This design was run with modified .lib files in place of the original ASAP7 PDK's. Gate delays, capacitances and power were changed (see the excerpt below), so these are not the results of the original ASAP7. The PDK's .lef, .gds and wire RC files are unchanged.

==> config.mk <==
export PLATFORM = asap7
export DESIGN_NAME = avli2c_write_sequencer
export DESIGN_NICKNAME = d
export VERILOG_FILES = /design/src/rtl/avli2c_pkg.sv /design/src/rtl/avli2c_write_sequencer.sv
export SDC_FILE = /design/constraint.sdc
export NUM_CORES = 1
export LEC_CHECK = 0
export BUFFER_PORTS_ARGS = -buffer_cell BUFx2_ASAP7_75t_R
export CORE_MARGIN = 1.5
export CORE_UTILIZATION = 30
export CORNER = WC
export CTS_CLUSTER_DIAMETER = 15
export DETAILED_ROUTE_END_ITERATION = 6
export MAX_ROUTING_LAYER = M5
export PLACE_DENSITY = 0.6
export REMOVE_ABC_BUFFERS = 1
export SYNTH_ARGS = -nofsm -noshare
export SYNTH_HDL_FRONTEND = slang
export SYNTH_SLANG_ARGS = --single-unit
export TNS_END_PERCENT = 1
export WC_NLDM_LIB_FILES = /design/modified/asap7sc7p5t_AO_RVT_SS_nldm_211120.lib /design/modified/asap7sc7p5t_INVBUF_RVT_SS_nldm_220122.lib /design/modified/asap7sc7p5t_OA_RVT_SS_nldm_211120.lib /design/modified/asap7sc7p5t_SIMPLE_RVT_SS_nldm_211120.lib /design/modified/asap7sc7p5t_SEQ_RVT_SS_nldm_220123.lib
==> constraint.sdc <==
# times in ps, capacitances in fF
create_clock -name clock_i -period 500 [get_ports clock_i]
set_input_delay 25 -clock clock_i [delete_from_list [all_inputs] [get_ports clock_i]]
set_output_delay 25 -clock clock_i [all_outputs]
set_load 5 [all_outputs]
==> src/rtl/avli2c_pkg.sv <==
// Shared types and constants for the avli2c write sequencer.
package avli2c_pkg;

    localparam int unsigned BYTE_W             = 8;
    localparam int unsigned POLL_CNT_W         = 8;
    localparam int unsigned POLL_LIMIT_DEFAULT = 255;
    localparam logic        I2C_WRITE_BIT      = 1'b0;

    // Transaction and ACK-poll states; command states use issue/wait phases.
    typedef enum logic [3:0] {
        IDLE    = 4'd0,
        START   = 4'd1,
        CTRL    = 4'd2,
        NEXT    = 4'd3,
        DATA    = 4'd4,
        STOP    = 4'd5,
        P_START = 4'd6,
        P_CTRL  = 4'd7,
        P_STOP  = 4'd8,
        ABORT   = 4'd9
    } state_e;

    typedef enum logic {
        PH_ISSUE = 1'b0,
        PH_WAIT  = 1'b1
    } phase_e;

    // Complete register state of the sequencer, outputs included.
    typedef struct packed {
        state_e                  state;
        phase_e                  phase;
        logic [POLL_CNT_W-1:0]   poll_cnt;
        logic                    success;
        logic [BYTE_W-1:0]       data_byte;
        logic                    read_data;
        logic                    clear;
        logic                    cmd_start;
        logic                    cmd_write;
        logic                    cmd_stop;
        logic [BYTE_W-1:0]       cmd_data;
        logic                    busy;
        logic                    error;
    } regs_t;

    localparam regs_t REGS_RESET = '{
        state:     IDLE,
        phase:     PH_ISSUE,
        poll_cnt:  '0,
        success:   1'b0,
        data_byte: '0,
        read_data: 1'b0,
        clear:     1'b0,
        cmd_start: 1'b0,
        cmd_write: 1'b0,
        cmd_stop:  1'b0,
        cmd_data:  '0,
        busy:      1'b0,
        error:     1'b0
    };

    // Control byte for a write to the given 7-bit slave address.
    function automatic logic [BYTE_W-1:0] ctrl_byte(input logic [6:0] addr);
        return {addr, I2C_WRITE_BIT};
    endfunction

endpackage

==> src/rtl/avli2c_write_sequencer.sv <==
// Drains the avli2c address/data buffer into i2c_master byte commands,
// then ACK-polls the EEPROM until its internal write cycle finishes.
module avli2c_write_sequencer
    import avli2c_pkg::*;
#(
    parameter logic [6:0]  DEVICE_ADDR = 7'h50,
    parameter int unsigned POLL_LIMIT  = POLL_LIMIT_DEFAULT
) (
    input  logic              clock_i,
    input  logic              reset_i,
    input  logic              data_available_i,
    input  logic [BYTE_W-1:0] data_i,
    output logic              read_data_o,
    output logic              clear_o,
    output logic              cmd_start_o,
    output logic              cmd_write_o,
    output logic              cmd_stop_o,
    output logic [BYTE_W-1:0] cmd_data_o,
    input  logic              master_busy_i,
    input  logic              done_i,
    input  logic              nack_i,
    output logic              busy_o,
    output logic              error_o
);

    localparam logic [BYTE_W-1:0]     CTRL_BYTE = ctrl_byte(DEVICE_ADDR);
    localparam logic [POLL_CNT_W-1:0] POLL_MAX  = POLL_CNT_W'(POLL_LIMIT);

    regs_t regs_q;
    regs_t regs_d;
    logic  can_issue;
    logic  wait_done;

    // Issue only when the master can take a command; done only counts while waiting.
    assign can_issue = (regs_q.phase == PH_ISSUE) && !master_busy_i;
    assign wait_done = (regs_q.phase == PH_WAIT) && done_i;

    // Next-state and registered-output computation.
    always_comb begin
        regs_d           = regs_q;
        regs_d.read_data = 1'b0;
        regs_d.clear     = 1'b0;
        regs_d.cmd_start = 1'b0;
        regs_d.cmd_write = 1'b0;
        regs_d.cmd_stop  = 1'b0;

        // The popped byte is only valid while the pop strobe is high.
        if (regs_q.read_data) begin
            regs_d.data_byte = data_i;
        end

        unique case (regs_q.state)
            IDLE: begin
                if (data_available_i) begin
                    regs_d.state = START;
                    regs_d.phase = PH_ISSUE;
                    regs_d.error = 1'b0;
                end
            end
            START: begin
                if (can_issue) begin
                    regs_d.cmd_start = 1'b1;
                    regs_d.phase     = PH_WAIT;
                end else if (wait_done) begin
                    regs_d.state = CTRL;
                    regs_d.phase = PH_ISSUE;
                end
            end
            CTRL: begin
                if (can_issue) begin
                    regs_d.cmd_write = 1'b1;
                    regs_d.cmd_data  = CTRL_BYTE;
                    regs_d.phase     = PH_WAIT;
                end else if (wait_done) begin
                    regs_d.state = nack_i ? ABORT : NEXT;
                    regs_d.phase = PH_ISSUE;
                end
            end
            NEXT: begin
                regs_d.phase = PH_ISSUE;
                if (data_available_i) begin
                    regs_d.read_data = 1'b1;
                    regs_d.state     = DATA;
                end else begin
                    regs_d.state = STOP;
                end
            end
            DATA: begin
                if (can_issue) begin
                    regs_d.cmd_write = 1'b1;
                    regs_d.cmd_data  = regs_q.read_data ? data_i : regs_q.data_byte;
                    regs_d.phase     = PH_WAIT;
                end else if (wait_done) begin
                    regs_d.state = nack_i ? ABORT : NEXT;
                    regs_d.phase = PH_ISSUE;
                end
            end
            STOP: begin
                if (can_issue) begin
                    regs_d.cmd_stop = 1'b1;
                    regs_d.phase    = PH_WAIT;
                end else if (wait_done) begin
                    regs_d.state    = P_START;
                    regs_d.phase    = PH_ISSUE;
                    regs_d.poll_cnt = '0;
                    regs_d.success  = 1'b0;
                end
            end
            P_START: begin
                if (can_issue) begin
                    regs_d.cmd_start = 1'b1;
                    regs_d.phase     = PH_WAIT;
                end else if (wait_done) begin
                    regs_d.state = P_CTRL;
                    regs_d.phase = PH_ISSUE;
                end
            end
            P_CTRL: begin
                if (can_issue) begin
                    regs_d.cmd_write = 1'b1;
                    regs_d.cmd_data  = CTRL_BYTE;
                    regs_d.phase     = PH_WAIT;
                end else if (wait_done) begin
                    if (nack_i) begin
                        if (regs_q.poll_cnt != '1) begin
                            regs_d.poll_cnt = POLL_CNT_W'(regs_q.poll_cnt + 1'b1);
                        end
                    end else begin
                        regs_d.success = 1'b1;
                    end
                    regs_d.state = P_STOP;
                    regs_d.phase = PH_ISSUE;
                end
            end
            P_STOP: begin
                if (can_issue) begin
                    regs_d.cmd_stop = 1'b1;
                    regs_d.phase    = PH_WAIT;
                end else if (wait_done) begin
                    regs_d.phase = PH_ISSUE;
                    if (regs_q.success) begin
                        regs_d.state = IDLE;
                    end else if (regs_q.poll_cnt == POLL_MAX) begin
                        regs_d.error = 1'b1;
                        regs_d.state = IDLE;
                    end else begin
                        regs_d.state = P_START;
                    end
                end
            end
            ABORT: begin
                if (can_issue) begin
                    regs_d.cmd_stop = 1'b1;
                    regs_d.clear    = 1'b1;
                    regs_d.error    = 1'b1;
                    regs_d.phase    = PH_WAIT;
                end else if (wait_done) begin
                    regs_d.state = IDLE;
                    regs_d.phase = PH_ISSUE;
                end
            end
            default: begin
                regs_d.state = IDLE;
                regs_d.phase = PH_ISSUE;
            end
        endcase

        regs_d.busy = (regs_d.state != IDLE);
    end

    // State register; reset drops every output at once.
    always_ff @(posedge clock_i or negedge reset_i) begin
        if (!reset_i) begin
            regs_q <= REGS_RESET;
        end else begin
            regs_q <= regs_d;
        end
    end

    assign read_data_o = regs_q.read_data;
    assign clear_o     = regs_q.clear;
    assign cmd_start_o = regs_q.cmd_start;
    assign cmd_write_o = regs_q.cmd_write;
    assign cmd_stop_o  = regs_q.cmd_stop;
    assign cmd_data_o  = regs_q.cmd_data;
    assign busy_o      = regs_q.busy;
    assign error_o     = regs_q.error;

endmodule

==> asap7_excerpts/config.mk <==
# Excerpt of asap7/config.mk
# A value set with ?= is a default, which the design's own settings replace.
export DONT_USE_CELLS          = *x1p*_ASAP7* *xp*_ASAP7*
export DONT_USE_CELLS          += SDF* ICG*
export IO_PLACER_H             ?= M4
export IO_PLACER_V             ?= M5
export MIN_ROUTING_LAYER       ?= M2
export MIN_CLK_ROUTING_LAYER   ?= M4
export MAX_ROUTING_LAYER       ?= M7
==> asap7_excerpts/tech.lef <==
# Excerpt of asap7/lef/asap7_tech_1x_201209.lef
LAYER M2
  TYPE ROUTING ;
  DIRECTION HORIZONTAL ;
  WIDTH 0.018 ;
  PITCH 0.045 0.036 ;
END M2
LAYER M3
  TYPE ROUTING ;
  DIRECTION VERTICAL ;
  PITCH 0.036 ;
  WIDTH 0.018 ;
END M3
LAYER M4
  TYPE ROUTING ;
  DIRECTION HORIZONTAL ;
  PITCH 0.048 ;
  WIDTH 0.024 ;
END M4
LAYER M5
  TYPE ROUTING ;
  DIRECTION VERTICAL ;
  PITCH 0.048 ;
  WIDTH 0.024 ;
END M5
LAYER M6
  TYPE ROUTING ;
  DIRECTION HORIZONTAL ;
  PITCH 0.064 ;
  WIDTH 0.032 ;
END M6
LAYER M7
  TYPE ROUTING ;
  DIRECTION VERTICAL ;
  PITCH 0.064 ;
  WIDTH 0.032 ;
  TYPE ROUTING ;
  DIRECTION VERTICAL ;
END M7
# Excerpt of asap7/lef/asap7sc7p5t_28_R_1x_220121a.lef
SITE asap7sc7p5t
  CLASS CORE ;
  SIZE 0.054 BY 0.270 ;
END asap7sc7p5t
==> asap7_excerpts/setRC.tcl <==
# Excerpt of asap7/setRC.tcl
# kohm/um and fF/um, for estimates until the routed wires are extracted.
set_layer_rc -layer M2 -resistance 4.62311E-02 -capacitance 1.84542E-01
set_layer_rc -layer M3 -resistance 3.63251E-02 -capacitance 1.53955E-01
set_layer_rc -layer M4 -resistance 2.03083E-02 -capacitance 1.89434E-01
set_layer_rc -layer M5 -resistance 1.93005E-02 -capacitance 1.71593E-01
set_layer_rc -layer M6 -resistance 1.18619E-02 -capacitance 1.76146E-01
set_layer_rc -layer M7 -resistance 1.25311E-02 -capacitance 1.47030E-01
set_wire_rc -signal -resistance 3.23151E-02 -capacitance 1.73323E-01
set_wire_rc -clock -resistance 5.13971E-02 -capacitance 1.44549E-01
==> asap7_excerpts/modified/cells.lib <==
/* modified .lib: these are not the original PDK's values */
/* An excerpt, not the whole library; the values are the modified ones that the flow read. It holds,
   for a selection of cell families, the type with the most total area after synthesis (run 1). Some
   cells of the worst setup path after layout (run 1) are included. Delay tables are given for some
   arcs of that path, cut to the rows and columns near its slews and loads. Where several tables fit
   an arc's edges, the slowest sets its delay; tables that set no delay on this path are left out.
   The other tables are samples, cut to their first index points. All files have the units and
   conditions of the first. Everything else is left out. */
/* /design/modified/asap7sc7p5t_AO_RVT_SS_nldm_211120.lib (modified) */
library (asap7sc7p5t_AO_RVT_SS_nldm_211120) {
  delay_model : table_lookup;
  capacitive_load_unit (1,ff);
  leakage_power_unit : "1pW";
  time_unit : "1ps";
  voltage_unit : "1V";
  nom_voltage : 0.63;
  lu_table_template (delay_template_7x7_x1) {
    variable_1 : input_net_transition;
    variable_2 : total_output_net_capacitance;
  }
  power_lut_template (power_template_7x7_x1) {
    variable_1 : input_transition_time;
    variable_2 : total_output_net_capacitance;
  }
  cell (AO21x1_ASAP7_75t_R) {
    area : 0.08748;
    leakage_power () {
      value : 1451.97;
    }
    pin (Y) {
      direction : output;
      function : "(A1 * A2) + (B)";
      internal_power () {
        related_pin : "B";
        when : "(!A1 * !A2)";
        rise_power (power_template_7x7_x1) {
          index_1 ("5, 10");
          index_2 ("0.72, 1.44");
          values ( \
            "0.129631, 0.133883", \
            "0.125876, 0.130293" \
          );
        }
      }
    }
    pin (A1) {
      direction : input;
      capacitance : 0.617407;
    }
    pin (A2) {
      direction : input;
      capacitance : 0.633902;
    }
    pin (B) {
      direction : input;
      capacitance : 0.634969;
    }
  }
  cell (AO32x2_ASAP7_75t_R) {
    area : 0.13122;
    pin (Y) {
      direction : output;
      function : "(A1 * A2 * A3) + (B1 * B2)";
      timing () {
        related_pin : "B1";
        timing_sense : positive_unate;
        timing_type : combinational;
        when : "(A1 * A2 * !A3 * B2)";
        cell_rise (delay_template_7x7_x1) {
          index_1 ("20, 40");
          index_2 ("1.44, 2.88");
          values ( \
            "36.5082, 42.1027", \
            "42.1347, 47.7075" \
          );
        }
      }
    }
    pin (A1) {
      direction : input;
      capacitance : 0.567847;
    }
    pin (A2) {
      direction : input;
      capacitance : 0.459966;
    }
    pin (A3) {
      direction : input;
      capacitance : 0.516654;
    }
    pin (B1) {
      direction : input;
      capacitance : 0.500365;
    }
    pin (B2) {
      direction : input;
      capacitance : 0.447972;
    }
  }
}
/* /design/modified/asap7sc7p5t_INVBUF_RVT_SS_nldm_220122.lib (modified) */
library (asap7sc7p5t_INVBUF_RVT_SS_nldm_211120) {
  lu_table_template (delay_template_7x7_x1) {
    variable_1 : input_net_transition;
    variable_2 : total_output_net_capacitance;
  }
  power_lut_template (power_template_7x7_x1) {
    variable_1 : input_transition_time;
    variable_2 : total_output_net_capacitance;
  }
  cell (BUFx2_ASAP7_75t_R) {
    area : 0.0729;
    leakage_power () {
      value : 1037.25;
    }
    pin (Y) {
      direction : output;
      function : "A";
    }
    pin (A) {
      direction : input;
      capacitance : 0.714165;
    }
  }
  cell (BUFx3_ASAP7_75t_R) {
    area : 0.08748;
    pin (Y) {
      direction : output;
      function : "A";
      timing () {
        related_pin : "A";
        timing_sense : positive_unate;
        timing_type : combinational;
        cell_fall (delay_template_7x7_x1) {
          index_1 ("20, 40, 80");
          index_2 ("2.88, 5.76, 11.52");
          values ( \
            "31.8025, 37.1739, 46.6745", \
            "38.3831, 43.7748, 53.2715", \
            "48.7546, 54.3823, 64.0912" \
          );
        }
      }
    }
    pin (A) {
      direction : input;
      capacitance : 0.828667;
    }
  }
  cell (INVx1_ASAP7_75t_R) {
    area : 0.04374;
    leakage_power () {
      value : 388.937;
    }
    pin (Y) {
      direction : output;
      function : "!A";
      timing () {
        related_pin : "A";
        timing_sense : negative_unate;
        timing_type : combinational;
        cell_rise (delay_template_7x7_x1) {
          index_1 ("5, 10");
          index_2 ("0.72, 1.44, 2.88");
          values ( \
            "12.122, 17.8404, 29.132", \
            "14.2807, 20.0386, 31.3431" \
          );
        }
      }
      internal_power () {
        related_pin : "A";
        rise_power (power_template_7x7_x1) {
          index_1 ("5, 10");
          index_2 ("0.72, 1.44");
          values ( \
            "0.154364, 0.156747", \
            "0.149952, 0.153348" \
          );
        }
      }
    }
    pin (A) {
      direction : input;
      capacitance : 0.804485;
    }
  }
}
/* /design/modified/asap7sc7p5t_OA_RVT_SS_nldm_211120.lib (modified) */
library (asap7sc7p5t_OA_RVT_SS_nldm_211120) {
  lu_table_template (delay_template_7x7_x1) {
    variable_1 : input_net_transition;
    variable_2 : total_output_net_capacitance;
  }
  cell (OA21x2_ASAP7_75t_R) {
    area : 0.10206;
    pin (Y) {
      direction : output;
      function : "(A1 * B) + (A2 * B)";
      timing () {
        related_pin : "A2";
        timing_sense : positive_unate;
        timing_type : combinational;
        cell_fall (delay_template_7x7_x1) {
          index_1 ("10, 20, 40");
          index_2 ("1.44, 2.88, 5.76, 11.52");
          values ( \
            "49.1401, 56.0755, 67.4581, 87.2829", \
            "52.7238, 59.6658, 71.0403, 90.8925", \
            "60.8485, 67.7556, 78.8159, 98.6455" \
          );
        }
      }
    }
    pin (A1) {
      direction : input;
      capacitance : 0.513005;
    }
    pin (A2) {
      direction : input;
      capacitance : 0.542924;
    }
    pin (B) {
      direction : input;
      capacitance : 0.531608;
    }
  }
  cell (OAI21x1_ASAP7_75t_R) {
    area : 0.11664;
    leakage_power () {
      value : 1126.43;
    }
    pin (Y) {
      direction : output;
      function : "(!A1 * !A2) + (!B)";
      timing () {
        related_pin : "B";
        timing_sense : negative_unate;
        timing_type : combinational;
        when : "(!A1 * A2)";
        cell_rise (delay_template_7x7_x1) {
          index_1 ("20, 40, 80");
          index_2 ("0.72, 1.44, 2.88");
          values ( \
            "17.1964, 21.089, 27.3905", \
            "22.6998, 28.1364, 36.5523", \
            "29.5108, 37.213, 49.1854" \
          );
        }
      }
    }
    pin (A1) {
      direction : input;
      capacitance : 1.02824;
    }
    pin (A2) {
      direction : input;
      capacitance : 0.874367;
    }
    pin (B) {
      direction : input;
      capacitance : 1.16756;
    }
  }
}
/* /design/modified/asap7sc7p5t_SIMPLE_RVT_SS_nldm_211120.lib (modified) */
library (asap7sc7p5t_SIMPLE_RVT_SS_nldm_211120) {
  lu_table_template (delay_template_7x7_x1) {
    variable_1 : input_net_transition;
    variable_2 : total_output_net_capacitance;
  }
  cell (AND2x2_ASAP7_75t_R) {
    area : 0.08748;
    leakage_power () {
      value : 2687.57;
    }
    pin (Y) {
      direction : output;
      function : "(A * B)";
      timing () {
        related_pin : "A";
        timing_sense : positive_unate;
        timing_type : combinational;
        cell_rise (delay_template_7x7_x1) {
          index_1 ("5, 10, 20");
          index_2 ("1.44, 2.88");
          values ( \
            "35.6978, 42.8556", \
            "37.4967, 44.651", \
            "40.8014, 47.9334" \
          );
        }
      }
    }
    pin (A) {
      direction : input;
      capacitance : 0.563845;
    }
    pin (B) {
      direction : input;
      capacitance : 0.617889;
    }
  }
  cell (NAND2x1_ASAP7_75t_R) {
    area : 0.08748;
    leakage_power () {
      value : 1091.29;
    }
    pin (Y) {
      direction : output;
      function : "(!A) + (!B)";
      timing () {
        related_pin : "A";
        timing_sense : negative_unate;
        timing_type : combinational;
        cell_rise (delay_template_7x7_x1) {
          index_1 ("5, 10, 20");
          index_2 ("0.72, 1.44");
          values ( \
            "12.2279, 16.1052", \
            "13.5711, 17.4817", \
            "16.461, 20.3478" \
          );
        }
      }
    }
    pin (A) {
      direction : input;
      capacitance : 0.934148;
    }
    pin (B) {
      direction : input;
      capacitance : 0.933688;
    }
  }
  cell (NOR2x1_ASAP7_75t_R) {
    area : 0.08748;
    leakage_power () {
      value : 1176.7;
    }
    pin (Y) {
      direction : output;
      function : "(!A * !B)";
      timing () {
        related_pin : "A";
        timing_sense : negative_unate;
        timing_type : combinational;
        cell_rise (delay_template_7x7_x1) {
          index_1 ("5, 10");
          index_2 ("0.72, 1.44");
          values ( \
            "13.5264, 18.037", \
            "15.1095, 19.6536" \
          );
        }
      }
    }
    pin (A) {
      direction : input;
      capacitance : 1.08124;
    }
    pin (B) {
      direction : input;
      capacitance : 1.099;
    }
  }
  cell (OR4x1_ASAP7_75t_R) {
    area : 0.10206;
    leakage_power () {
      value : 733.394;
    }
    pin (Y) {
      direction : output;
      function : "(A) + (B) + (C) + (D)";
      timing () {
        related_pin : "B";
        timing_sense : positive_unate;
        timing_type : combinational;
        cell_fall (delay_template_7x7_x1) {
          index_1 ("80, 160");
          index_2 ("0.72, 1.44");
          values ( \
            "67.3745, 73.7711", \
            "78.737, 85.2861" \
          );
        }
      }
    }
    pin (A) {
      direction : input;
      capacitance : 0.592767;
    }
    pin (B) {
      direction : input;
      capacitance : 0.545572;
    }
    pin (C) {
      direction : input;
      capacitance : 0.541263;
    }
    pin (D) {
      direction : input;
      capacitance : 0.561692;
    }
  }
  cell (TIEHIx1_ASAP7_75t_R) {
    area : 0.04374;
    leakage_power () {
      value : 1.11723;
    }
    pin (H) {
      direction : output;
      function : "1";
    }
  }
  cell (XNOR2x2_ASAP7_75t_R) {
    area : 0.16038;
    leakage_power () {
      value : 2591.17;
    }
    pin (Y) {
      direction : output;
      function : "(A * B) + (!A * !B)";
      timing () {
        related_pin : "A";
        timing_sense : positive_unate;
        timing_type : combinational;
        when : "B";
        cell_rise (delay_template_7x7_x1) {
          index_1 ("5, 10, 20");
          index_2 ("1.44, 2.88");
          values ( \
            "33.8372, 40.0819", \
            "35.2415, 41.4883", \
            "38.0092, 44.2446" \
          );
        }
      }
    }
    pin (A) {
      direction : input;
      capacitance : 0.929257;
    }
    pin (B) {
      direction : input;
      capacitance : 0.884555;
    }
  }
}
/* /design/modified/asap7sc7p5t_SEQ_RVT_SS_nldm_220123.lib (modified) */
library (asap7sc7p5t_SEQ_RVT_SS_nldm_220123) {
  lu_table_template (delay_template_7x7) {
    variable_1 : input_net_transition;
    variable_2 : total_output_net_capacitance;
  }
  power_lut_template (passive_power_template_7x1) {
    variable_1 : input_transition_time;
  }
  cell (DFFASRHQNx1_ASAP7_75t_R) {
    area : 0.37908;
    leakage_power () {
      value : 3123.42;
    }
    pin (QN) {
      direction : output;
      function : "IQN";
      timing () {
        related_pin : "CLK";
        timing_sense : non_unate;
        timing_type : rising_edge;
        cell_fall (delay_template_7x7) {
          index_1 ("40, 80, 160");
          index_2 ("1.44, 2.88, 5.76, 11.52");
          values ( \
            "113.369, 129.145, 151.935, 188.25", \
            "125.636, 141.414, 164.227, 200.548", \
            "143.025, 158.797, 181.613, 217.956" \
          );
        }
      }
    }
    pin (CLK) {
      direction : input;
      capacitance : 0.4904;
      internal_power () {
        when : "(!D * !RESETN * !SETN * !QN)";
        rise_power (passive_power_template_7x1) {
          index_1 ("5, 10, 20");
          values ( \
            "0.252599, 0.250728, 0.247765" \
          );
        }
      }
    }
    pin (D) {
      direction : input;
      capacitance : 0.596426;
    }
    pin (RESETN) {
      direction : input;
      capacitance : 0.795548;
    }
    pin (SETN) {
      direction : input;
      capacitance : 1.15984;
    }
    ff (IQN,IQNN) {
      clear : "!SETN";
      clocked_on : "CLK";
      next_state : "!D";
      preset : "!RESETN";
    }
  }
}
The following results are with the modified .lib, not the original.
* After elaboration in Yosys (flattened, before gate mapping) *
Cells that the tools add are included.

storage, ports and cells
  input bits = 14
  output and inout bits = 15
  flip-flop bits (word level) = 37
  word-level logic and storage cells = 117

cells by class
  reductions and logical operators = 18
  equality and inequality tests = 33
  bitwise logic cells = 1
  mux-type cells = 51
  $add $sub $neg = 1

operators with widths
  operator                                                               number
  5-bit case mux with 9 select lines                                     1
  8-bit two-way mux                                                      5
  4-bit two-way mux                                                      9
  5-bit two-way mux                                                      6
  14-bit two-way mux                                                     2
  2-bit inequality test, second input constant                           14
  1-bit two-way mux                                                      22
  9-bit two-way mux                                                      2
  3-bit inequality test, second input constant                           6
  9-bit case mux with 2 select lines                                     1
  4-bit by 3-bit equality test with 1-bit output, second input constant  4
  8-bit case mux with 2 select lines                                     1
  7-bit AND reduction                                                    2
  8-bit by 1-bit adder with 8-bit output, second input constant          1
  4-bit by 2-bit equality test with 1-bit output, second input constant  2
  4-bit equality test, second input constant                             2
  8-bit equality test, second input constant                             1
  8-bit inequality test, second input constant                           1
  8-bit AND reduction                                                    1
  6-bit AND reduction                                                    1
  2-bit OR reduction                                                     3
  3-bit OR reduction                                                     2
  4-bit by 1-bit equality test with 1-bit output, second input constant  1
  4-bit zero test                                                        1
  11 further kinds                                                       13

* Longest topological paths before layout *
Gate-level depths: netlist (run 1).

  depth in word-level cells = 7
  mapped depth = 7
  mapped depth without buffers = 5

* Worst setup path before layout (run 1) *
Ideal clock, no wire load.

  path kind = register to register
  start = register regs_q[32] in the netlist's numbering
  end = register regs_q[29] in the netlist's numbering
  required time = 460.5 ps
  cell stages (with the launch flop) = 6
  arrival time = 433.2 ps
  setup slack = 27.3 ps
  setup time = 39.5 ps
  path buffers = 0
  period minus slack after synthesis = 472.7 ps
  cells stage by stage = DFFASRHQNx1 -> INVx3 -> AND5x2 -> OA21x2 -> AND3x1 -> OA22x2

between the ends
  word-level cells in the longest chain between the ends = 4
  elaborated cells between the ends (all ways) = 8
  classes of those cells = eq/ne (4); bitwise (1); reduce/logical (3)

RTL lines
  element                                   line                           RTL
  from (decl)                               avli2c_write_sequencer.sv:29   regs_t regs_q;
  from (signal assigned)                    avli2c_write_sequencer.sv:176  regs_q <= regs_d;
  1-bit NOT                                 avli2c_write_sequencer.sv:35   assign can_issue = (regs_q.phase == PH_ISSUE) && !master_busy_i;
  1-bit logical AND                         avli2c_write_sequencer.sv:35
  2-bit inequality test (no source line)    -
  7-bit AND reduction (no source line) (*)  -

Every way passes the cells marked *; elsewhere a longest branch is shown, timed or not.
A chain may end at the register's enable or synchronous reset.

* Worst setup path after layout (run 1) *
  start = register regs_q[29] in the netlist's numbering
  end = register regs_q[26] in the netlist's numbering

between the ends
  word-level cells in the longest chain between the ends = 3

RTL lines
  element                                 line                           RTL
  8-bit inequality test                   avli2c_write_sequencer.sv:125  if (regs_q.poll_cnt != '1) begin
  2-bit inequality test (no source line)  -
  7-bit AND reduction (no source line)    -

No other way between the ends.

* The excerpt's cells in the synthesized netlist (run 1) *
cells by type
  cell              number  area (sq um)
  DFFASRHQNx1       37      14.026
  AO21x1            18      1.575
  INVx1             32      1.400
  AND2x2            15      1.312
  NAND2x1           13      1.137
  OAI21x1           9       1.050
  BUFx2             13      0.948
  OA21x2            9       0.919
  NOR2x1            7       0.612
  AO32x2            4       0.525
  OR4x1             4       0.408
  XNOR2x2           2       0.321
  BUFx3             3       0.262
  TIEHIx1           1       0.044
  other types (23)  59      6.736
  all cells         226     31.274

* Worst setup path after layout (run 1), arc by arc *
Loads are pin plus wire capacitance. Wire resistance can move a delay away from a plain table lookup.

start of the path
  path kind = register to register
  launch clock arrival = 81.9 ps

arc by arc
  cell         arc      edges       wire delay to the input (ps)  input transition (ps)  fanout  output load (fF)  arc delay (ps)  output arrival (ps)
  DFFASRHQNx1  CLK->QN  rise->fall  0.0                           58.8                   5       4.51              147.6           229.5
  OR4x1        B->Y     fall->fall  0.4                           87.6                   2       1.36              74.0            303.9
  OA21x2       A2->Y    fall->fall  0.2                           30.1                   1       0.67              53.1            357.2
  OA21x2       A2->Y    fall->fall  0.0                           19.1                   8       8.24              78.7            436.0
  BUFx3        A->Y     fall->fall  0.6                           69.9                   7       6.82              53.0            489.5
  OAI21x1      B->Y     fall->rise  1.5                           31.6                   1       0.57              19.4            510.4
  AO32x2       B1->Y    rise->rise  0.0                           37.0                   1       0.73              38.5            549.0

at the end point
  arrival time = 549.0 ps
  required time = 562.0 ps
  setup slack = 13.0 ps

The following results are with the modified .lib, not the original.
==> results of run 1 <==
power groups by stage:
| stage | Combinational (mW) | Clock, mW | Sequential (mW) |
|---|---|---|---|
| 2_1_floorplan | 0.167 | 0 | 0.138 |
| 3_3_place_gp | 0.232 | 0 | 0.127 |
| 3_5_place_dp | 0.232 | 0 | 0.128 |
| 4_1_cts | 0.235 | 0.0502 | 0.125 |
| 5_1_grt | 0.247 | 0.0523 | 0.126 |
| 6_report | 0.237 | 0.0493 | 0.124 |
placed cells by master (no fill, tap or decap), drive strengths merged:
cell        n
OR5         2
AO32       10
AO22        2
BUF        70
XNOR2       2
AOI21       3
OA22        1
OR4         4
AO21       18
XOR2        1
DFFASRHQN  37
AND5        2
OAI21       9
AND2       15
OR3         2
NAND2      13
OA211       3
AND3       14
AO33        1
TIEHI      37
AO211       3
AO221       1
AND4        7
NOR2        7
INV        37
OA21        9
OR2         5
flip-flops by register name, summed over array words and instances, names as in the netlist:
register     count
clear_o          1
busy_o           1
error_o          1
read_data_o      1
cmd_start_o      1
cmd_stop_o       1
cmd_write_o      1
cmd_data_o       8
regs_q          22
logic make-up (layout without fill, tap and decap cells):
logic type                after synthesis  in the layout  synth area share, %
and+or+nand+nor                        71             71                 21.5
AOI/OAI and AO/OA                      60             60                 22.0
buffers and inverters                  54            107                 10.0
DFF                                    37             37                 44.8
xor gates and xnor gates                3              3                 1.54
other                                   1             37                0.140
path summary, 6_finish.rpt:
kind	start	end	cells after the start
setup / recovery	regs_q[29]$_DFFE_PN0P_	regs_q[26]$_DFFE_PN0P_	6
hold / removal	data_i[5]	regs_q[20]$_DFF_PN0_	4
hold reg to reg	cmd_data_o[7]$_DFFE_PN0P_	cmd_data_o[7]$_DFFE_PN0P_	1
max in group asynchronous	reset_i	regs_q[30]$_DFFE_PN0P_	4
min in group asynchronous	reset_i	regs_q[24]$_DFFE_PN0P_	4
setup reg to reg	regs_q[29]$_DFFE_PN0P_	regs_q[26]$_DFFE_PN0P_	6
timing repair:
action | in CTS | in global routing
hold buffers | 15 | 0
endpoints found under the hold margin | 32 | 0
setup buffers | 0 | 1
setup endpoints to repair | 0 | 1
metrics by stage:
step                setup TNS [ps]  util [%]  worst slack [ps]
floorplan                    -1244         -              -103
global placement                 0      36.6              20.1
detailed placement               0      36.6              17.9
CTS                              0      38.3              13.0
global route                     0      38.4             0.609
finish                           0      38.4              13.0
synth_stat cells (2+ instances only):
cell          n  area [um2]
AOI21x1       3       0.350
INVx2         2       0.117
OA211x2       3       0.350
BUFx3         3       0.262
OR2x2         4       0.350
OR3x1         2       0.175
AO32x1        6       0.700
NOR2x1        7       0.612
AO32x2        4       0.525
INVx1        32        1.40
AND3x1       14        1.22
AO211x2       3       0.700
INVx3         2       0.146
BUFx2        13       0.948
DFFASRHQNx1  37        14.0
OR4x1         4       0.408
AND2x2       15        1.31
OAI21x1       9        1.05
AO22x1        2       0.262
AND4x1        6       0.612
OA21x2        9       0.919
NAND2x1      13        1.14
AO21x1       18        1.57
XNOR2x2       2       0.321
layer usage:
layer	share of wire (%)	vias up	track usage, %
M1	-	906	-
M2	41	1302	10.2
M3	49	103	8.70
M4	6.9	20	1.48
M5	2.6	0	1.24
M6	0	0	-
M7	0	-	-
tightest hold or removal path, cell delays in order:
cell,delay [ps]
BUFx2,23
BUFx2,26
OAI21x1,27
INVx1,15
layout make-up:
cell class / count / area share (%)
tap: 74 / 5.55
clock inverter: 1 / 0.187
sequential: 37 / 36.0
inverter: 36 / 4.27
tie: 37 / 4.16
clock buffer: 6 / 1.39
timing repair buffer: 64 / 12.3
multi-input combinational: 134 / 36.2
==> flow_summary_export.csv, run 1 <==
group,metric,value,unit
place,placed_cell_area,37.1,um2
yosys,ys.flop_type,"DFFASRHQNx1",
cells_and_area,areaGrowthSynthToFinish,24.4,%
yosys,synth_cell_types,37,
cells_and_area,multi_input_area,14.1,um2
pwr,internal_power,0.266,mW
timing,min_period,487,ps
clock_tree,ctsResizeCount,0,
floorplan,io_pins,29,
timing,worstMarginPinSlew,155,ps
clock_tree,cts_tree,"built",
route,drt-initial-drc-count,54,
pwr,swShare,35.3,%
timing,drv_slew,0,
yosys,ys_seq_elements,37,
worst_setup_path,path_cells,"OR4x1 > OA21x2 > OA21x2 > BUFx3 > OAI21x1 > AO32x2",
pwr,ir_worst_vdd,0.00303,V
route,wl_m3,308,um
cells_and_area,diodes,0,
worst_setup_path,crit_top_cell,"OA21x2",
timing,max_freq,2050,MHz
worst_setup_path,max_stage_delay,148,ps
floorplan,initial_utilization,30.8,%
floorplan,core-area,101,um2
timing,holdWs,0.974,ps
clock_tree,cts-root-buf,"BUFx2",
floorplan,fp.dieArea,175,um2
route,wl,627,um
worst_setup_path,required,562,ps
route,dr.pass1.iters,2,
worst_setup_path,worstSetupPathType,"flop to flop",
cells_and_area,drive_gt1_share,38.7,%
route,num_vias,2331,
floorplan,rows,37,
pwr,switching_power,0.145,mW
worst_setup_path,r2r_slack,13,ps
route,ant_nets,0,
pwr,pwr-share-seq,30.3,%
pwr,powerDensity,10600,nW/um2
cells_and_area,finalNonFillerCells,389,
route,drc,0,
status,status,"complete, no violations",
clock_tree,h-tree-depth,2,
floorplan,die_y,13.2,um
worst_setup_path,critPathArrivalTime,549,ps
pwr,pwr-share-clk,12.0,%
cells_and_area,final_area,38.9,um2
timing,fin_crit_sh,97.4,%
yosys,ys_seq_area_share,44.8,%
worst_hold_path,hold_path_class,"input port to flop",
yosys,ys_warn_count,1,
grt,grt_pass1_wl,1020,um
route,route.m4.wl,43,um
pwr,fin_total_pwr,0.411,mW
yosys,synth.avg_cell_area,0.138,um2
floorplan,fp.dieW,13.2,um
route,via_per_inst,5.99,
worst_setup_path,startpoint_type,"flop",
clock_tree,clkLatencyLatePin,82,ps
job,maxCapViolCount,0,
worst_setup_path,path_delay_family,"compound AO/OA/AOI/OAI gates",
grt,grtUsageTotal,5.76,%
yosys,synthesis.area,31.3,um2
timing,slew_headroom,51.7,%
yosys,synth_cells,226,
grt,grt_pass1_vias,2114,
grt,grt_remaining_overflow,0,
worst_setup_path,crit_buf_inv,1,
clock_tree,cts.sink_count,37,
cells_and_area,final_net_count,329,
timing,fin_skew,10.6,ps
route,wire_per_inst,1.61,um
pwr,p_leak,284,nW
clock_tree,numCtsBuffers,5,
place,dp_cells,366,
yosys,async_flop_share,100,%
cells_and_area,fillCellCount,521,
grt,grt_max_degree,23,
place,port-buffer-count,28,
place,place.gp.congestion,0.522,
place,dp_hpwl,471,um
timing,hold_viol,0,
worst_setup_path,end_kind,"flop",
route,wl_m2,258,um
clock_tree,cts_max_path_buffers,2,
pwr,power_frac_comb,57.7,%
worst_setup_path,slowest_stage,"DFFASRHQNx1",
timing,rsz0062_at_grt,"false",
clock_tree,cts.clk_slew.worst_paths,59,ps
cells_and_area,regArea,14.0,um2
worst_setup_path,cp_max_fo,8,
timing,setup_viol,0,
Power figures use the tool's default switching activity.
==> inputs of run 2 (changes only) <==
--- a/config.mk
+++ b/config.mk
@@ -6,6 +6,7 @@
 export NUM_CORES = 1
 export LEC_CHECK = 0
 export BUFFER_PORTS_ARGS = -buffer_cell BUFx2_ASAP7_75t_R
+export CORE_ASPECT_RATIO = 2
 export CORE_MARGIN = 1.5
 export CORE_UTILIZATION = 30
 export CORNER = WC
The following results are with the modified .lib, not the original.
==> flow_summary_export.csv, run 2 (synthesis gave the netlist of run 1 again) <==
group,metric,value,unit
status,status,"complete, no violations",
grt,grt_pass1_wl,1090,um
cells_and_area,largest-register,"regs_q",
route,wire_per_inst,1.62,um
clock_tree,cts_setup_buffers,0,
pwr,powerDensity,10500,nW/um2
place,port-buffer-count,28,
route,route.m4.wl,40,um
timing,max_freq,2080,MHz
worst_setup_path,startpoint_type,"flop",
clock_tree,ctsHoldBuffers,14,
clock_tree,clkLatencyLatePin,81,ps
cells_and_area,diodes,0,
timing,setup_viol,0,
timing,rsz0062_at_grt,"false",
worst_setup_path,worstSetupPathType,"flop to flop",
timing,holdWs,6.53,ps
cells_and_area,fillCellCount,550,
timing,fin_skew,6.31,ps
floorplan,initial_utilization,30.4,%
clock_tree,ctsResizeCount,0,
place,placed_cell_area,38.1,um2
floorplan,io_pins,29,
cells_and_area,final_net_count,326,
worst_setup_path,cp_max_fo,18,
clock_tree,cts.clk_slew.worst_paths,35,ps
grt,grt_remaining_overflow,0,
route,num_vias,2313,
floorplan,fp.dieArea,178,um2
worst_setup_path,critPathArrivalTime,532,ps
job,maxCapViolCount,0,
clock_tree,h-tree-depth,2,
floorplan,core-area,103,um2
floorplan,rows,53,
route,via_per_inst,5.52,
cells_and_area,drive_gt1_share,38.3,%
clock_tree,cts.sink_count,37,
worst_setup_path,required,552,ps
grt,grt_pass1_vias,2271,
route,wl_m2,211,um
worst_hold_path,hold_path_class,"input port to flop",
timing,hold_viol,0,
timing,slew_headroom,44.1,%
clock_tree,cts_tree,"built",
pwr,p_leak,286,nW
timing,min_period,481,ps
timing,fin_crit_sh,96.1,%
route,wl,679,um
route,dr.pass1.iters,2,
place,place.gp.congestion,0.541,
floorplan,fp.dieW,10.2,um
floorplan,die_y,17.4,um
place,dp_hpwl,552,um
route,drt-initial-drc-count,49,
cells_and_area,final_area,39.8,um2
grt,grt_max_degree,26,
timing,setup_tns,0,ps
route,ant_nets,0,
cells_and_area,largest_reg_flops,22,
cells_and_area,mostFrequentLayoutCells,"58 x BUFx2, 37 x DFFASRHQNx1, 37 x TIEHIx1",
cells_and_area,areaGrowthSynthToFinish,27.4,%
route,wl_m3,411,um
grt,grtUsageTotal,6.36,%
cells_and_area,final_common_cell,"BUFx2",
cells_and_area,final_core_util,38.8,%
worst_setup_path,end_kind,"flop",
pwr,ir_worst_vdd,0.00230,V
route,drc,0,
clock_tree,cts-root-buf,"BUFx4",
clock_tree,cts_max_path_buffers,2,
timing,worstMarginPinSlew,179,ps
pwr,fin_total_pwr,0.417,mW
timing,drv_slew,0,
clock_tree,numCtsBuffers,5,
[run 2: changes by cell type in the layout (fill, tap and decap cells not counted), sizes merged]
cell,delta
BUF,-4
INV,+2
[run 2: layout make-up]
cell class / count / area (um2) / share of cell area (%)
Timing Repair Buffer: 61 / 4.67 / 11.7
Clock inverter: 3 / 0.190 / 0.476
Sequential cell: 37 / 14.0 / 35.2
Multi-Input combinational cell: 134 / 14.1 / 35.3
Tie cell: 37 / 1.62 / 4.06
Inverter: 36 / 1.66 / 4.17
Tap cell: 106 / 3.09 / 7.76
Clock buffer: 5 / 0.510 / 1.28
[run 2: layer usage]
metal	track usage (%)	part of all wire, %	vias up
M7	-	0	-
M6	-	0	0
M5	1.46	2.4	0
M4	1.17	5.9	16
M3	12.1	61	105
M2	8.37	31	1291
M1	-	-	901
[run 2: through the flow]
step	setup slack (ps)	instances
global route	7.12	419
floorplan	-103	244
detailed placement	23.8	397
CTS	22.9	419
finish	19.3	419
global placement	28.0	397
[run 2: path summary, 6_finish.rpt]
kind / slack [ps] / endpoint / from / cells past startpoint
setup / recovery: 19 / cmd_data_o[6]$_DFFE_PN0P_ / regs_q[34]$_DFF_PN0_ / 7
hold / removal: 7 / regs_q[20]$_DFF_PN0_ / data_i[5] / 4
setup reg to reg: 19 / cmd_data_o[6]$_DFFE_PN0P_ / regs_q[34]$_DFF_PN0_ / 7
hold reg to reg: 93 / cmd_data_o[5]$_DFFE_PN0P_ / cmd_data_o[5]$_DFFE_PN0P_ / 1
max in group asynchronous: 412 / regs_q[32]$_DFFE_PN0P_ / reset_i / 4
min in group asynchronous: 9 / cmd_data_o[6]$_DFFE_PN0P_ / reset_i / 4
[run 2: critical path, cell delays in order, from the launching register on]
cell         delay (ps)
DFFASRHQNx1         107
BUFx6f               45
XNOR2x2              67
NAND2x1              14
AND4x1               62
BUFx2                57
AND3x1               63
AO21x1               24
[run 2: report_power, final]
group	internal, mW	leakage (nW)	switching (mW)
Clock	0.0269	5.90	0.0263
Sequential	0.109	62.6	0.0156
Combinational	0.131	217	0.108
Total	0.268	286	0.150
==> inputs of run 3 (changes only) <==
--- a/config.mk
+++ b/config.mk
@@ -6,6 +6,8 @@
 export NUM_CORES = 1
 export LEC_CHECK = 0
 export BUFFER_PORTS_ARGS = -buffer_cell BUFx2_ASAP7_75t_R
+export CELL_PAD_IN_SITES_DETAIL_PLACEMENT = 0
+export CELL_PAD_IN_SITES_GLOBAL_PLACEMENT = 1
 export CORE_ASPECT_RATIO = 2
 export CORE_MARGIN = 1.5
 export CORE_UTILIZATION = 30
@@ -13,7 +15,7 @@
 export CTS_CLUSTER_DIAMETER = 15
 export DETAILED_ROUTE_END_ITERATION = 6
 export MAX_ROUTING_LAYER = M5
-export PLACE_DENSITY = 0.6
+export PLACE_DENSITY = 0.68
 export REMOVE_ABC_BUFFERS = 1
 export SYNTH_ARGS = -nofsm -noshare
 export SYNTH_HDL_FRONTEND = slang
The following results are with the modified .lib, not the original.
==> flow_summary_export.csv, run 3 (synthesis gave the netlist of run 1 again) <==
group,metric,value,unit
status,status,"finished with violations",
status,violations,"hold timing",
timing,slew_headroom,54.9,%
cells_and_area,fillCellCount,548,
route,wl,681,um
pwr,internal_power,0.280,mW
grt,grt_pass1_vias,2222,
pwr,fin_total_pwr,0.428,mW
clock_tree,h-tree-depth,2,
timing,setup_viol,0,
floorplan,fp.dieW,10.2,um
route,drt-initial-drc-count,34,
clock_tree,numCtsBuffers,5,
grt,grt_max_degree,21,
route,via_per_inst,5.55,
timing,holdWs,-0.939,ps
floorplan,initial_utilization,30.4,%
worst_setup_path,worstReg2RegStart,"regs_q[33]$_DFF_PN0_",
worst_setup_path,path_delay_family,"simple AND/OR/NAND/NOR gates",
floorplan,rows,53,
worst_setup_path,critPathArrivalTime,531,ps
worst_setup_path,r2r-end,"regs_q[29]$_DFFE_PN0P_",
clock_tree,cts.clk_slew.worst_paths,34,ps
worst_setup_path,required,550,ps
grt,grt_pass1_wl,1070,um
cells_and_area,drive_gt1_share,38.3,%
place,port-buffer-count,28,
timing,fin_crit_sh,96.2,%
pwr,pwr-share-clk,14.1,%
route,ant_nets,0,
timing,drv_slew,0,
worst_setup_path,startpoint_type,"flop",
cells_and_area,final_net_count,327,
clock_tree,cts_max_path_buffers,2,
route,wire_per_inst,1.63,um
clock_tree,cts_setup_buffers,0,
cells_and_area,largest-register,"regs_q",
clock_tree,cts-root-buf,"BUFx4",
worst_setup_path,max_stage_delay,113,ps
pwr,pwr-share-seq,29.0,%
pwr,powerDensity,10700,nW/um2
grt,grt_remaining_overflow,0,
route,drc,0,
worst_setup_path,cp_max_fo,14,
worst_setup_path,reg2reg_depth,6,
worst_setup_path,cp-startpoint,"regs_q[33]$_DFF_PN0_",
cells_and_area,final_common_cell,"BUFx2",
timing,fin_skew,5.90,ps
cells_and_area,mostFrequentLayoutCells,"58 x BUFx2, 37 x DFFASRHQNx1, 37 x TIEHIx1",
job,maxCapViolCount,0,
cells_and_area,areaGrowthSynthToFinish,28.1,%
floorplan,die_y,17.4,um
place,place.gp.congestion,0.571,
worst_setup_path,crit_buf_inv,2,
route,dr.pass1.iters,4,
floorplan,io_pins,29,
worst_setup_path,path_cells,"BUFx6f > INVx3 > AND5x2 > OA21x2 > AND3x1 > OA22x2",
cells_and_area,finalNonFillerCells,419,
clock_tree,cts.sink_count,37,
pwr,p_leak,291,nW
worst_setup_path,worstSetupPathType,"flop to flop",
pwr,power_frac_comb,56.9,%
floorplan,core-area,103,um2
place,dp_hpwl,538,um
place,dp_cells,399,
clock_tree,clkLatencyLatePin,79,ps
grt,grtUsageTotal,6.29,%
timing,min_period,481,ps
worst_setup_path,slowest_stage,"DFFASRHQNx1",
worst_setup_path,r2r_slack,19,ps
cells_and_area,largest_reg_flops,22,
worst_setup_path,end_kind,"flop",
pwr,switching_power,0.148,mW
timing,max_freq,2080,MHz
floorplan,fp.dieArea,178,um2
worst_hold_path,hold_path_class,"input port to async pin",
pwr,ir_worst_vdd,0.00218,V
pwr,swShare,34.6,%
timing,rsz0062_at_grt,"false",
clock_tree,cts_tree,"built",
route,num_vias,2325,
timing,hold_viol,1,
cells_and_area,diodes,0,
timing,worstMarginPinSlew,144,ps
run 3: cell count changes in the layout (fill, tap and decap cells not counted), sizes merged:
cell and delta:
BUF +3, INV -3
run 3: area by class of cell:
class                      instances  area [um2]  share of cell area [%]
tie                               37        1.62                    4.04
multi-input combinational        134        14.1                    35.1
inverter                          36        1.66                    4.15
timing repair buffer              62        4.83                    12.0
clock buffer                       7       0.758                    1.89
tap                              106        3.09                    7.72
sequential                        37        14.0                    35.0
run 3: what timing repair did:
action                                 CTS  global route
resized for setup                        0             0
hold buffers                            13             0
endpoints found under the hold margin   29             0
run 3: power groups by stage:
stage,registers [mW],logic (mW),clock network [mW]
final,0.124,0.243,0.0602
after detailed placement,0.126,0.241,0
after CTS,0.124,0.243,0.0610
after floorplan,0.138,0.167,0
after global routing,0.125,0.251,0.0634
after global placement,0.126,0.240,0
run 3: per-stage QoR:
step                setup WS, ps  setup TNS [ps]  utilization (%)  area (um2)
detailed placement          24.0               0             37.3        38.3
global placement            28.6               0             37.3        38.3
finish                      19.1               0             39.0        40.1
floorplan                   -103           -1244                -        31.4
global route                10.2               0             39.0        40.1
CTS                         19.8               0             39.0        40.1
run 3: worst reg2reg max path, stage delays in order, from the launching register on:
cell and delay, ps:
DFFASRHQNx1 113, BUFx6f 47, INVx3 22, AND5x2 82, OA21x2 82, AND3x1 61, OA22x2 44
run 3: worst max path at each step:
| stage | end | slack (ps) | cells past startpoint |
|---|---|---|---|
| 2_1_floorplan | busy_o$_DFF_PN0_ | -103 | 5 |
| 3_3_place_gp | regs_q[29]$_DFFE_PN0P_ | 29 | 6 |
| 3_5_place_dp | regs_q[29]$_DFFE_PN0P_ | 24 | 6 |
| 4_1_cts | regs_q[29]$_DFFE_PN0P_ | 20 | 6 |
| 5_1_grt | regs_q[29]$_DFFE_PN0P_ | 10 | 6 |
| 6_report | regs_q[29]$_DFFE_PN0P_ | 19 | 6 |
run 3: per-layer routing:
metal	wire (um)	track usage, %
M2	210	8.39
M3	403	11.9
M4	52	1.26
M5	15	1.44
M6	0	-
M7	0	-
